[config.mk]
export PLATFORM = ihp-sg13g2
export DESIGN_NAME = buton_pietoni
export DESIGN_NICKNAME = d
export VERILOG_FILES = /design/src/rtl/buton_pietoni.sv
export SDC_FILE = /design/constraint.sdc
export NUM_CORES = 1
export LEC_CHECK = 0
export BUFFER_PORTS_ARGS = -buffer_cell sg13g2_buf_2
export CORE_AREA = 24 24 91 94
export DETAILED_ROUTE_END_ITERATION = 6
export DIE_AREA = 0 0 115 118
export PLACE_DENSITY = 0.86
export SLEW_MARGIN = 10
export SYNTH_ARGS = -nofsm -noshare
export SYNTH_HDL_FRONTEND = slang
export SYNTH_SLANG_ARGS = --single-unit
[constraint.sdc]
create_clock -name clk -period 1.05 [get_ports clk]
set_input_delay 0.21 -clock clk [delete_from_list [all_inputs] [get_ports clk]]
set_output_delay 0.21 -clock clk [all_outputs]
set_load 0.005 [all_outputs]
[src/rtl/buton_pietoni.sv]
// Pedestrian call unit: synchronises and debounces the push-button, latches one
// request on `buton` until pedestrian green, blinks a wait lamp, counts served calls.
module buton_pietoni #(
  parameter int DEBOUNCE_CYCLES = 4,
  parameter int BLINK_CYCLES    = 3
) (
  input  logic       clk,
  input  logic       rst_n,
  input  logic       buton_raw,
  input  logic       semafor_pietoni,
  output logic       buton,
  output logic       lampa_asteptare,
  output logic [7:0] nr_cereri
);

  localparam logic [1:0] IDLE   = 2'd0;
  localparam logic [1:0] CERERE = 2'd1;
  localparam logic [1:0] SERVIT = 2'd2;

  localparam logic [7:0] DEB_LAST   = 8'(DEBOUNCE_CYCLES - 1);
  localparam logic [7:0] BLINK_LAST = 8'(BLINK_CYCLES - 1);

  logic       sync1, sync2;
  logic       deb, deb_prev;
  logic [7:0] cnt_deb;
  logic [1:0] state, state_next;
  logic       blink;
  logic [7:0] cnt_blink;
  logic       press;

  // NOTE: two-flop synchroniser on the asynchronous button; sequential state
  // always uses non-blocking assignments so every flop samples pre-edge values.
  always_ff @(posedge clk or negedge rst_n) begin
    if (!rst_n) begin
      sync1 <= 1'b0;
      sync2 <= 1'b0;
    end else begin
      sync1 <= buton_raw;
      sync2 <= sync1;
    end
  end

  // A new level is accepted only after DEBOUNCE_CYCLES consecutive differing samples.
  always_ff @(posedge clk or negedge rst_n) begin
    if (!rst_n) begin
      deb      <= 1'b0;
      deb_prev <= 1'b0;
      cnt_deb  <= 8'd0;
    end else begin
      deb_prev <= deb;
      if (sync2 != deb) begin
        if (cnt_deb == DEB_LAST) begin
          deb     <= sync2;
          cnt_deb <= 8'd0;
        end else begin
          cnt_deb <= cnt_deb + 8'd1;
        end
      end else begin
        cnt_deb <= 8'd0;
      end
    end
  end

  assign press = deb & ~deb_prev;

  // NOTE: next-state defaults to the current state before the case, so no
  // path leaves state_next unassigned and no latch is inferred.
  always_comb begin
    state_next = state;
    case (state)
      IDLE:    if (press && !semafor_pietoni) state_next = CERERE;
      CERERE:  if (semafor_pietoni)           state_next = SERVIT;
      SERVIT:  if (!semafor_pietoni)          state_next = IDLE;
      default: state_next = IDLE;
    endcase
  end

  always_ff @(posedge clk or negedge rst_n) begin
    if (!rst_n) state <= IDLE;
    else        state <= state_next;
  end

  // Blink phase restarts on every entry to CERERE so the lamp always opens lit.
  always_ff @(posedge clk or negedge rst_n) begin
    if (!rst_n) begin
      blink     <= 1'b1;
      cnt_blink <= 8'd0;
    end else if (state_next != CERERE || state != CERERE) begin
      blink     <= 1'b1;
      cnt_blink <= 8'd0;
    end else if (cnt_blink == BLINK_LAST) begin
      blink     <= ~blink;
      cnt_blink <= 8'd0;
    end else begin
      cnt_blink <= cnt_blink + 8'd1;
    end
  end

  always_ff @(posedge clk or negedge rst_n) begin
    if (!rst_n) begin
      nr_cereri <= 8'd0;
    end else if (state == CERERE && semafor_pietoni && nr_cereri != 8'hFF) begin
      nr_cereri <= nr_cereri + 8'd1;
    end
  end

  assign buton           = (state == CERERE);
  assign lampa_asteptare = (state == CERERE) & blink;

endmodule

[ihp-sg13g2_excerpts/config.mk]
# Some lines of ihp-sg13g2/config.mk
# A value set with ?= is a default, which the design's own settings replace.
export DONT_USE_CELLS += \
sg13g2_lgcp_1 \
sg13g2_sighold \
sg13g2_slgcp_1 \
sg13g2_dfrbp_2
export MIN_ROUTING_LAYER    ?= Metal2
export MAX_ROUTING_LAYER    ?= Metal5
[ihp-sg13g2_excerpts/tech.lef]
# Some lines of ihp-sg13g2/lef/sg13g2_tech.lef
LAYER Metal1
  TYPE ROUTING ;
  DIRECTION HORIZONTAL ;
  PITCH 0.42 ;
  WIDTH 0.16 ;
END Metal1
LAYER Metal2
  TYPE ROUTING ;
  DIRECTION VERTICAL ;
  PITCH 0.48 ;
  WIDTH 0.20 ;
END Metal2
LAYER Metal3
  TYPE ROUTING ;
  DIRECTION HORIZONTAL ;
  PITCH 0.42 ;
  WIDTH 0.20 ;
END Metal3
LAYER Metal4
  TYPE ROUTING ;
  DIRECTION VERTICAL ;
  PITCH 0.48 ;
  WIDTH 0.20 ;
END Metal4
LAYER Metal5
  TYPE ROUTING ;
  DIRECTION HORIZONTAL ;
  PITCH 0.42 ;
  WIDTH 0.20 ;
END Metal5
# Some lines of ihp-sg13g2/lef/sg13g2_stdcell.lef
SITE CoreSite
  CLASS CORE ;
  SIZE 0.48 BY 3.78 ;
END CoreSite
[ihp-sg13g2_excerpts/setRC.tcl]
# Some lines of ihp-sg13g2/setRC.tcl
# kohm/um and pF/um, for estimates until the routed wires are extracted.
set_layer_rc -layer Metal2 -resistance 2.53519E-03 -capacitance 1.69121E-04
set_layer_rc -layer Metal3 -resistance 1.54329E-03 -capacitance 1.82832E-04
set_layer_rc -layer Metal4 -resistance 6.31424E-04 -capacitance 1.66454E-04
set_layer_rc -layer Metal5 -resistance 6.84051E-04 -capacitance 8.57431E-05
set_wire_rc -signal -resistance 2.07259E-03 -capacitance 1.73072E-04
set_wire_rc -clock -resistance 2.48603E-03 -capacitance 1.44812E-04
[ihp-sg13g2_excerpts/cells.lib]
/* Parts of the Liberty data used for synthesis and timing (excerpt, values as in the source).
   Cells: for some kinds of gate, the type with the most instances after synthesis (run 1). It also
   covers part of the worst setup path after layout (run 1). Some of that path's arcs have their
   delay table, with only the index points near the path's slews and loads. Of an arc's conditions,
   only those that set its delay on the path are kept. The other tables are samples, cut to their
   first index points. Everything else is left out. */
/* ihp-sg13g2/lib/sg13g2_stdcell_typ_1p20V_25C.lib */
library (sg13g2_stdcell_typ_1p20V_25C) {
  delay_model : table_lookup;
  capacitive_load_unit (1,pf);
  leakage_power_unit : "1pW";
  time_unit : "1ns";
  voltage_unit : "1V";
  input_threshold_pct_fall : 50;
  input_threshold_pct_rise : 50;
  nom_temperature : 25;
  nom_voltage : 1.2;
  output_threshold_pct_fall : 50;
  output_threshold_pct_rise : 50;
  slew_lower_threshold_pct_fall : 20;
  slew_lower_threshold_pct_rise : 20;
  slew_upper_threshold_pct_fall : 80;
  slew_upper_threshold_pct_rise : 80;
  operating_conditions (sg13g2_stdcell_typ_1p20V_25C) {
    process : 1;
    temperature : 25;
    voltage : 1.2;
  }
  lu_table_template (TIMING_DELAY_7x7ds1) {
    variable_1 : input_net_transition;
    variable_2 : total_output_net_capacitance;
  }
  power_lut_template (passive_POWER_7x1ds1) {
    variable_1 : input_transition_time;
  }
  cell (sg13g2_and2_1) {
    area : 9.072;
    pin (X) {
      direction : "output";
      function : "(A*B)";
      max_capacitance : 0.3;
      timing () {
        related_pin : "B";
        timing_sense : positive_unate;
        timing_type : combinational;
        cell_rise (TIMING_DELAY_7x7ds1) {
          index_1 ("0.0966, 0.174");
          index_2 ("0.001, 0.0234");
          values ( \
            "0.101782, 0.171414", \
            "0.12286, 0.19369" \
          );
        }
      }
    }
    pin (A) {
      direction : "input";
      capacitance : 0.00254256;
    }
    pin (B) {
      direction : "input";
      capacitance : 0.00253612;
    }
  }
  cell (sg13g2_dfrbpq_1) {
    area : 48.9888;
    cell_leakage_power : 510.516;
    pin (Q) {
      direction : "output";
      function : "IQ";
      max_capacitance : 0.3;
      timing () {
        related_pin : "CLK";
        timing_sense : non_unate;
        timing_type : rising_edge;
        cell_rise (TIMING_DELAY_7x7ds1) {
          index_1 ("0.0186, 0.0966");
          index_2 ("0.001, 0.0234, 0.039");
          values ( \
            "0.156312, 0.221556, 0.264872", \
            "0.193883, 0.259702, 0.303134" \
          );
        }
      }
    }
    pin (CLK) {
      direction : "input";
      capacitance : 0.00276968;
      internal_power () {
        rise_power (passive_POWER_7x1ds1) {
          index_1 ("0.0186, 0.0966");
          values ( \
            "0.0110468, 0.0106605" \
          );
        }
      }
    }
    pin (D) {
      direction : "input";
      capacitance : 0.00141962;
    }
    pin (RESET_B) {
      direction : "input";
      capacitance : 0.00508666;
    }
    ff (IQ,IQN) {
      clear : "RESET_B'";
      clocked_on : "CLK";
      next_state : "D";
    }
  }
  cell (sg13g2_mux2_1) {
    area : 18.144;
    pin (X) {
      direction : "output";
      function : "(!S*A0)+(S*A1)";
      max_capacitance : 0.3;
      timing () {
        related_pin : "S";
        timing_sense : negative_unate;
        timing_type : combinational;
        when : "(A0 * !A1)";
        cell_fall (TIMING_DELAY_7x7ds1) {
          index_1 ("0.0186, 0.0966");
          index_2 ("0.001, 0.0234");
          values ( \
            "0.138607, 0.204684", \
            "0.171992, 0.237997" \
          );
        }
      }
    }
    pin (A0) {
      direction : "input";
      capacitance : 0.00278055;
    }
    pin (A1) {
      direction : "input";
      capacitance : 0.00288461;
    }
    pin (S) {
      direction : "input";
      capacitance : 0.00505031;
    }
  }
  cell (sg13g2_nand3_1) {
    area : 9.072;
    pin (Y) {
      direction : "output";
      function : "!(A*B*C)";
      max_capacitance : 0.3;
      timing () {
        related_pin : "C";
        timing_sense : negative_unate;
        timing_type : combinational;
        cell_fall (TIMING_DELAY_7x7ds1) {
          index_1 ("0.0186, 0.0966");
          index_2 ("0.001, 0.0234");
          values ( \
            "0.0571511, 0.192513", \
            "0.0828929, 0.223763" \
          );
        }
      }
    }
    pin (A) {
      direction : "input";
      capacitance : 0.00287977;
    }
    pin (B) {
      direction : "input";
      capacitance : 0.00300949;
    }
    pin (C) {
      direction : "input";
      capacitance : 0.00297917;
    }
  }
  cell (sg13g2_nor2_1) {
    area : 7.2576;
    cell_leakage_power : 82.9235;
    pin (Y) {
      direction : "output";
      function : "!(A+B)";
      max_capacitance : 0.3;
    }
    pin (A) {
      direction : "input";
      capacitance : 0.00304068;
    }
    pin (B) {
      direction : "input";
      capacitance : 0.00291906;
    }
  }
  cell (sg13g2_nor3_2) {
    area : 16.3296;
    pin (Y) {
      direction : "output";
      function : "!(A+B+C)";
      max_capacitance : 0.6;
      timing () {
        related_pin : "B";
        timing_sense : negative_unate;
        timing_type : combinational;
        cell_rise (TIMING_DELAY_7x7ds1) {
          index_1 ("0.0966, 0.174, 0.3294, 0.6408");
          index_2 ("0.001, 0.0468, 0.078");
          values ( \
            "0.0892436, 0.298488, 0.43628", \
            "0.103805, 0.324675, 0.46273", \
            "0.121817, 0.374676, 0.516109", \
            "0.144463, 0.459076, 0.61494" \
          );
        }
      }
    }
    pin (A) {
      direction : "input";
      capacitance : 0.00575969;
    }
    pin (B) {
      direction : "input";
      capacitance : 0.0057518;
    }
    pin (C) {
      direction : "input";
      capacitance : 0.00557185;
    }
  }
  cell (sg13g2_xor2_1) {
    area : 14.5152;
    cell_leakage_power : 184.817;
    pin (X) {
      direction : "output";
      function : "(A^B)";
      max_capacitance : 0.3;
    }
    pin (A) {
      direction : "input";
      capacitance : 0.00574527;
    }
    pin (B) {
      direction : "input";
      capacitance : 0.00513561;
    }
  }
}
The excerpt's cells in the synthesized netlist (run 1):

Instances and area
* dfrbpq_1: number 31, area 1518.7 µm²
* nor2_1: number 20, area 145.2 µm²
* xor2_1: number 12, area 174.2 µm²
* nand3_1: number 6, area 54.4 µm²
* mux2_1: number 3, area 54.4 µm²
* and2_1: number 2, area 18.1 µm²
* nor3_2: number 1, area 16.3 µm²
* types not in the excerpt (17): number 48, area 491.7 µm²
* all cells: number 123, area 2473.0 µm²

Slew, load and delay along the final worst setup path (run 1):

With extracted wires. A load is pins plus wire; the timer also models wire resistance, so a delay can differ from the table's value at that load.

* kind: register to register
* launch clock arrival: 0.2258 ns

Arcs
* dfrbpq_1: timing arc CLK->Q, edges rise->rise, input wire delay 0.0000 ns, input transition 0.0499 ns, fanout 3, load 0.0122 pF, cell delay 0.2042 ns, arrival at the output 0.4300 ns
* nand3_1: timing arc C->Y, edges rise->fall, input wire delay 0.0001 ns, input transition 0.0586 ns, fanout 3, load 0.0211 pF, cell delay 0.1939 ns, arrival at the output 0.6240 ns
* nor3_2: timing arc B->Y, edges fall->rise, input wire delay 0.0004 ns, input transition 0.1916 ns, fanout 3, load 0.0127 pF, cell delay 0.1632 ns, arrival at the output 0.7875 ns
* and2_1: timing arc B->X, edges rise->rise, input wire delay 0.0002 ns, input transition 0.1269 ns, fanout 2, load 0.0098 pF, cell delay 0.1377 ns, arrival at the output 0.9253 ns
* mux2_1: timing arc S->X, edges rise->fall, input wire delay 0.0001 ns, input transition 0.0530 ns, fanout 1, load 0.0054 pF, cell delay 0.1664 ns, arrival at the output 1.0918 ns

* data arrival time: 1.0919 ns
* required time: 1.1610 ns
* setup slack: 0.0692 ns

==> qor.txt, run 1 <==
Status: complete, no violations
Gr ovfl total: 0
DR DRC count: 0
Filler Cells Inserted: 209
Rel. slew slack: 88.1%
Mapped Nets: 127
Gr usage total: 4.54%
Worst setup SP type: register
Cell area after layout: 2770 um^2
Antenna Nets Post-Route: 0
Register area: 1520 um^2
Routability cong.: 0.462
Number of setup violations in the final report: 0
Vias per cell: 6.13
Placed standard-cell area: 2650 um^2
Pleak: 109 nW
Reg2Reg Launch Point: nr_cereri[2]
CTS root buffer: buf_2
Max-fanout violation count: 0
Worst setup path start: nr_cereri[2]
Post-Route Skew: 12.2 ps
Avg Cell Area, Syn: 20.1 um^2
CTS Buffer Depth: 2
Multi-input logic area: 936 um^2
R2R Setup Slk: 70 ps
Worst-Skew Late Latency: 230 ps
Setup crit end kind: register
Largest area contributor in the netlist: dfrbpq_1
DR vias: 962
R2r worst-path depth: 4
Period minus WS final: 981 ps
Global-route wire length before repair: 6500 um
Effective utilization at floorplan: 57.7%
# Max-Cap Violations: 0
# port buffers: 13
Clock sink total: 31
Worst-path clk slew: 50 ps
Detailed placement HPWL: 2970 um
CTS buffer count: 9
Cell Area, Synth: 2470 um^2
N_taps: 0
Max FO, Critical Path: 3
CP Class: reg2reg
Critical path capture point: nr_cereri[6]
Die W: 115 um
WL/cell: 25.3 um
WP data required: 1160 ps
Post-synthesis sequential area ratio: 61.4%
Placed cell count: 144
Hold Crit Class: in2reg
H-tree levels: 3
Arrival time worst endpoint: 1090 ps
Total die area: 13600 um^2
Largest net degree at the start of global routing: 9
Core Rows: 17
Synth top area cells: dfrbpq_1, xor2_1, nor2_1, xnor2_1, nand4_1
Vert. Die Dim: 118 um
DR iter-0 viols: 84
Mapped Cells: 123
RSZ-0062 raised after global routing: true
Fin cells: 157
Final Hold Fails: 0
Inserted Diodes: 0
Area growth, synth to finish: 11.9%
Pre-antenna DRT Iters: 4
Share of cells above drive strength 1: 19.1%
CTS tree: built
Antenna violations before repair: 0
# IOs: 14
Pwr Density: 1020 nW/um^2
Worst vdd ir: 0.00679 V
R2R Path End: nr_cereri[6]
Fmax: 1.02 GHz
Core area: 4290 um^2
Final wirelength: 3970 um
Synthesis warning total: 1
Count of cell types in the netlist: 24
Final period util: 93.4%
Least-Margin Pin Slew: 299 ps
# nets final: 162
FF+latch count, synth: 31
Number of global-route vias before repair: 1007
Post-synth top area share: 61.4%
Slew Viols, Final: 0
## cell type report
type / count / area share (%)
Sequential cell: 31 / 55.0
Multi-Input combinational cell: 88 / 33.8
Timing Repair Buffer: 24 / 7.28
Clock buffer: 9 / 2.95
Inverter: 4 / 0.787
Clock inverter: 1 / 0.197
## repair_timing
item                                    4_1_cts  5_1_grt
resized for setup                             1        1
hold buffers                                  0        0
endpoints found under the setup margin        1        2
cloned                                        0        0
setup buffers                                 1        2
## cells in the mapped netlist
cell      instances
a21o_1            1
and4_1            3
nor2_2            1
or3_1             1
a21oi_1           6
nor3_2            1
nor4_1            2
nand3b_1          1
nand2_1           7
nand2b_1          3
xnor2_1           6
nor2b_2           1
xor2_1           12
dfrbpq_1         31
nor3_1            1
nor2_1           20
inv_1             4
nand2b_2          1
mux2_1            3
nand3_1           6
and2_1            2
nand4_1           5
o21ai_1           1
nor2b_1           4
## critical path, stage by stage (launching register included)
cell and delay [ps]:
dfrbpq_1 200, nand3_1 190, nor3_2 160, and2_1 140, mux2_1 170
## worst min-delay path by stage
stage,slack (ps),depth (start not counted),end,startpoint
floorplan,180,0,sync2,sync1
global route,20,1,sync1,buton_raw
CTS,50,1,sync1,buton_raw
global placement,180,0,sync2,sync1
detailed placement,190,0,sync2,sync1
finish,70,1,sync1,buton_raw
## kinds of logic (layout without fill, tap and decap cells)
logic type             count (synthesis)  count (layout)  share of synthesized area [%]
XOR/XNOR                              18              18                           10.6
AND/OR/NAND/NOR                       59              59                           21.9
AO/OA/AOI/OAI                          8               8                           3.08
flip-flops                            31              31                           61.4
buffers and inverters                  4              38                          0.880
multiplexers                           3               3                           2.20
## state kept, by name, summed over array words and instances, names as in the netlist
| signal | count |
|---|---|
| blink | 1 |
| sync2 | 1 |
| state | 2 |
| deb_prev | 1 |
| cnt_deb | 8 |
| cnt_blink | 8 |
| nr_cereri | 8 |
| deb | 1 |
| sync1 | 1 |
## power by group
group	total (mW)	switching, mW	internal, mW
Clock	0.430	0.260	0.171
Sequential	1.95	0.106	1.85
Combinational	0.433	0.214	0.218
## cells in the final DEF, fill, tap and decap left out, types with 2 or more instances in the layout
cell      count
nand2_1       7
nand3_1       6
xor2_1       12
xnor2_1       6
buf_2        24
nor2_1       20
a21oi_1       6
dfrbpq_1     30
nand2b_1      3
and2_1        2
and4_1        3
nor2b_1       3
nor4_1        2
buf_1         9
nand4_1       5
inv_1         5
nor2b_2       2
mux2_1        3
## metrics by stage
step                power (mW)  setup WS [ps]  utilization [%]  TNS [ps]  hold slack [ps]
finish                    2.82           69.2             64.5         0             65.6
detailed placement        2.39           37.5             61.8         0              186
CTS                       2.82           32.9             64.1         0             52.9
global route              2.94          -2.49             64.5     -2.49             21.3
global placement          2.35           88.0             61.8         0              185
floorplan                 2.17            155                -         0              184
## metal layers
layer | vias up | global-route usage [%] | wire length (um)
Metal5 | - | 0 | 0
Metal1 | 505 | - | -
Metal3 | 25 | 5.99 | 1470
Metal4 | 0 | 0 | 108
Metal2 | 432 | 12.9 | 2390
(Power assumes the default switching activity.)
==> run 2, diff against run 1 <==
--- a/config.mk
+++ b/config.mk
@@ -7,6 +7,7 @@
 export LEC_CHECK = 0
 export BUFFER_PORTS_ARGS = -buffer_cell sg13g2_buf_2
 export CORE_AREA = 24 24 91 94
+export CTS_CLUSTER_DIAMETER = 50
 export DETAILED_ROUTE_END_ITERATION = 6
 export DIE_AREA = 0 0 115 118
 export PLACE_DENSITY = 0.86
==> constraint.sdc (replaced) <==
create_clock -name clk -period 1.05 [get_ports clk]
set_input_delay 0.21 -clock clk [delete_from_list [all_inputs] [get_ports clk]]
set_output_delay 0.21 -clock clk [all_outputs]
set_load 0.02 [all_outputs]
==> run 2 against run 1 <==
  * Clock power hardly changed
  * Highest routed layer unchanged
  * First-iteration DRC count up 13%
  * Clock skew decreased by 2.2 ps
  * Critical path depth grew 2
  * Routed wire length rose by 0.78%
  * Design area is 0.79% higher
  * Via count is 0.62% higher
  * Largest power group unchanged
==> qor.txt, run 2 (synthesized netlist as in run 1, its figures left out) <==
CTS Buffer Depth: 2
Effective utilization at floorplan: 57.7%
Sw Share: 22.1%
CP Class: reg2reg
Filler Cells Inserted: 205
Vert. Die Dim: 118 um
# port buffers: 13
Total Power: 2.91 mW
Period minus WS final: 1000 ps
Fin cells: 158
Worst-path clk slew: 60 ps
Core Rows: 17
DR DRC count: 0
Register area: 1520 um^2
Final wirelength: 4000 um
Fmax: 0.999 GHz
WP data required: 1160 ps
Status: complete, no violations
Gr ovfl total: 0
Inserted Diodes: 0
Share of cells above drive strength 1: 19.0%
Clock Power Share: 14.7%
Pre-antenna DRT Iters: 4
Number of global-route vias before repair: 1007
Total die area: 13600 um^2
Vias per cell: 6.13
Die W: 115 um
# nets final: 163
Worst vdd ir: 0.00685 V
Detailed placement HPWL: 2970 um
Slew Viols, Final: 0
Internal power: 2.26 mW
# IOs: 14
Final period util: 95.4%
Worst setup SP type: register
Post-Route Skew: 9.96 ps
Max FO, Critical Path: 5
Pleak: 109 nW
DR vias: 968
Most frequent cells in the layout: dfrbpq_1, buf_2, nor2_1
Antenna violations before repair: 0
Cell area after layout: 2790 um^2
Pre-CTS setup slack: 37.5 ps
Global-route wire length before repair: 6500 um
Antenna Nets Post-Route: 0
Number of setup violations in the final report: 0
Net Sw Power: 0.642 mW
Post-route setup slack: 48.8 ps
Core area: 4290 um^2
Arrival time worst endpoint: 1110 ps
Metal4 WL: 68 um
Comb power frac: 18.0%
Commonest non-fill, non-tap cell in the layout: dfrbpq_1
Max-fanout violation count: 0
Area growth, synth to finish: 12.8%
Routability cong.: 0.462
Multi-input logic area: 936 um^2
Metal3 wire length: 1490 um
N_taps: 0
Worst-Skew Late Latency: 230 ps
Metal2 wire length: 2440 um
Final Hold Fails: 0
Placed cell count: 144
Gr usage total: 4.54%
Placed standard-cell area: 2650 um^2
# Max-Cap Violations: 0
Hold buffers post-CTS: 0
H-tree levels: 3
Largest net degree at the start of global routing: 9
Seq pwr share: 67.3%
WL/cell: 25.3 um
RSZ-0062 raised after global routing: true
CTS root buffer: buf_2
Clock sink total: 31
DR iter-0 viols: 95
CTS buffer count: 9
Setup crit end kind: register
Rel. slew slack: 88.1%
Hold Crit Class: in2reg
Largest regs: cnt_blink x8, cnt_deb x8, nr_cereri x8
Layout Utilization: 65.0%
CTS tree: built
Least-Margin Pin Slew: 299 ps
Pwr Density: 1040 nW/um^2
[run 2: changes by cell type in the layout (fill, tap and decap cells not counted), sizes merged]
| cell | previous run | this run |
|---|---|---|
| buf | 33 | 34 |
[run 2: critical path: stages, from the launching register on]
cell and delay (ps):
dfrbpq_2 200, buf_1 80, nand3b_1 130, buf_1 110
nor2_2 110, and4_1 180, nor2_1 50
[run 2: through the flow]
step,hold WS (ps),TNS (ps)
after floorplan,184,0
after global placement,185,0
after detailed placement,186,0
after CTS,52.9,0
after global routing,21.3,-49.1
final,66.5,0
[run 2: routing by layer]
| metal | share of wire (%) | track usage [%] | vias up |
|---|---|---|---|
| Metal5 | 0 | 0 | - |
| Metal4 | 1.7 | 0 | 0 |
| Metal3 | 37 | 5.99 | 20 |
| Metal2 | 61 | 12.9 | 441 |
| Metal1 | - | - | 507 |
[run 2: path summary, 6_finish.rpt]
path                           start      endpoint  slack (ps)  cells past startpoint
max in group asynchronous      rst_n  cnt_blink[6]         550                      2
min                        buton_raw         sync1          70                      1
min reg2reg                    sync1         sync2         200                      0
max reg2reg                 state[0]  nr_cereri[4]          50                      6
min in group asynchronous      rst_n         blink         200                      1
max                         state[0]  nr_cereri[4]          50                      6
[run 2: final cells by class]
class	instances	area share, %
flip-flops and latches	31	54.5
multi-input cells	88	33.6
repair buffers	25	8.00
clock buffers	9	2.93
inverters	4	0.781
clock inverters	1	0.195
[run 2: timing repair]
item                                    4_1_cts  5_1_grt
hold endpoints to repair                      0        0
endpoints found under the setup margin        1        2
resized for setup                             1        2
setup buffers                                 1        3
pin swaps                                     0        1
[run 2: power by group through the flow]
stage	registers, mW	clock network, mW	logic (mW)
after floorplan	2.01	0	0.224
after global placement	1.96	0	0.445
after CTS	1.96	0.435	0.482
after detailed placement	1.98	0	0.465
final	1.95	0.427	0.524
after global routing	1.97	0.489	0.573
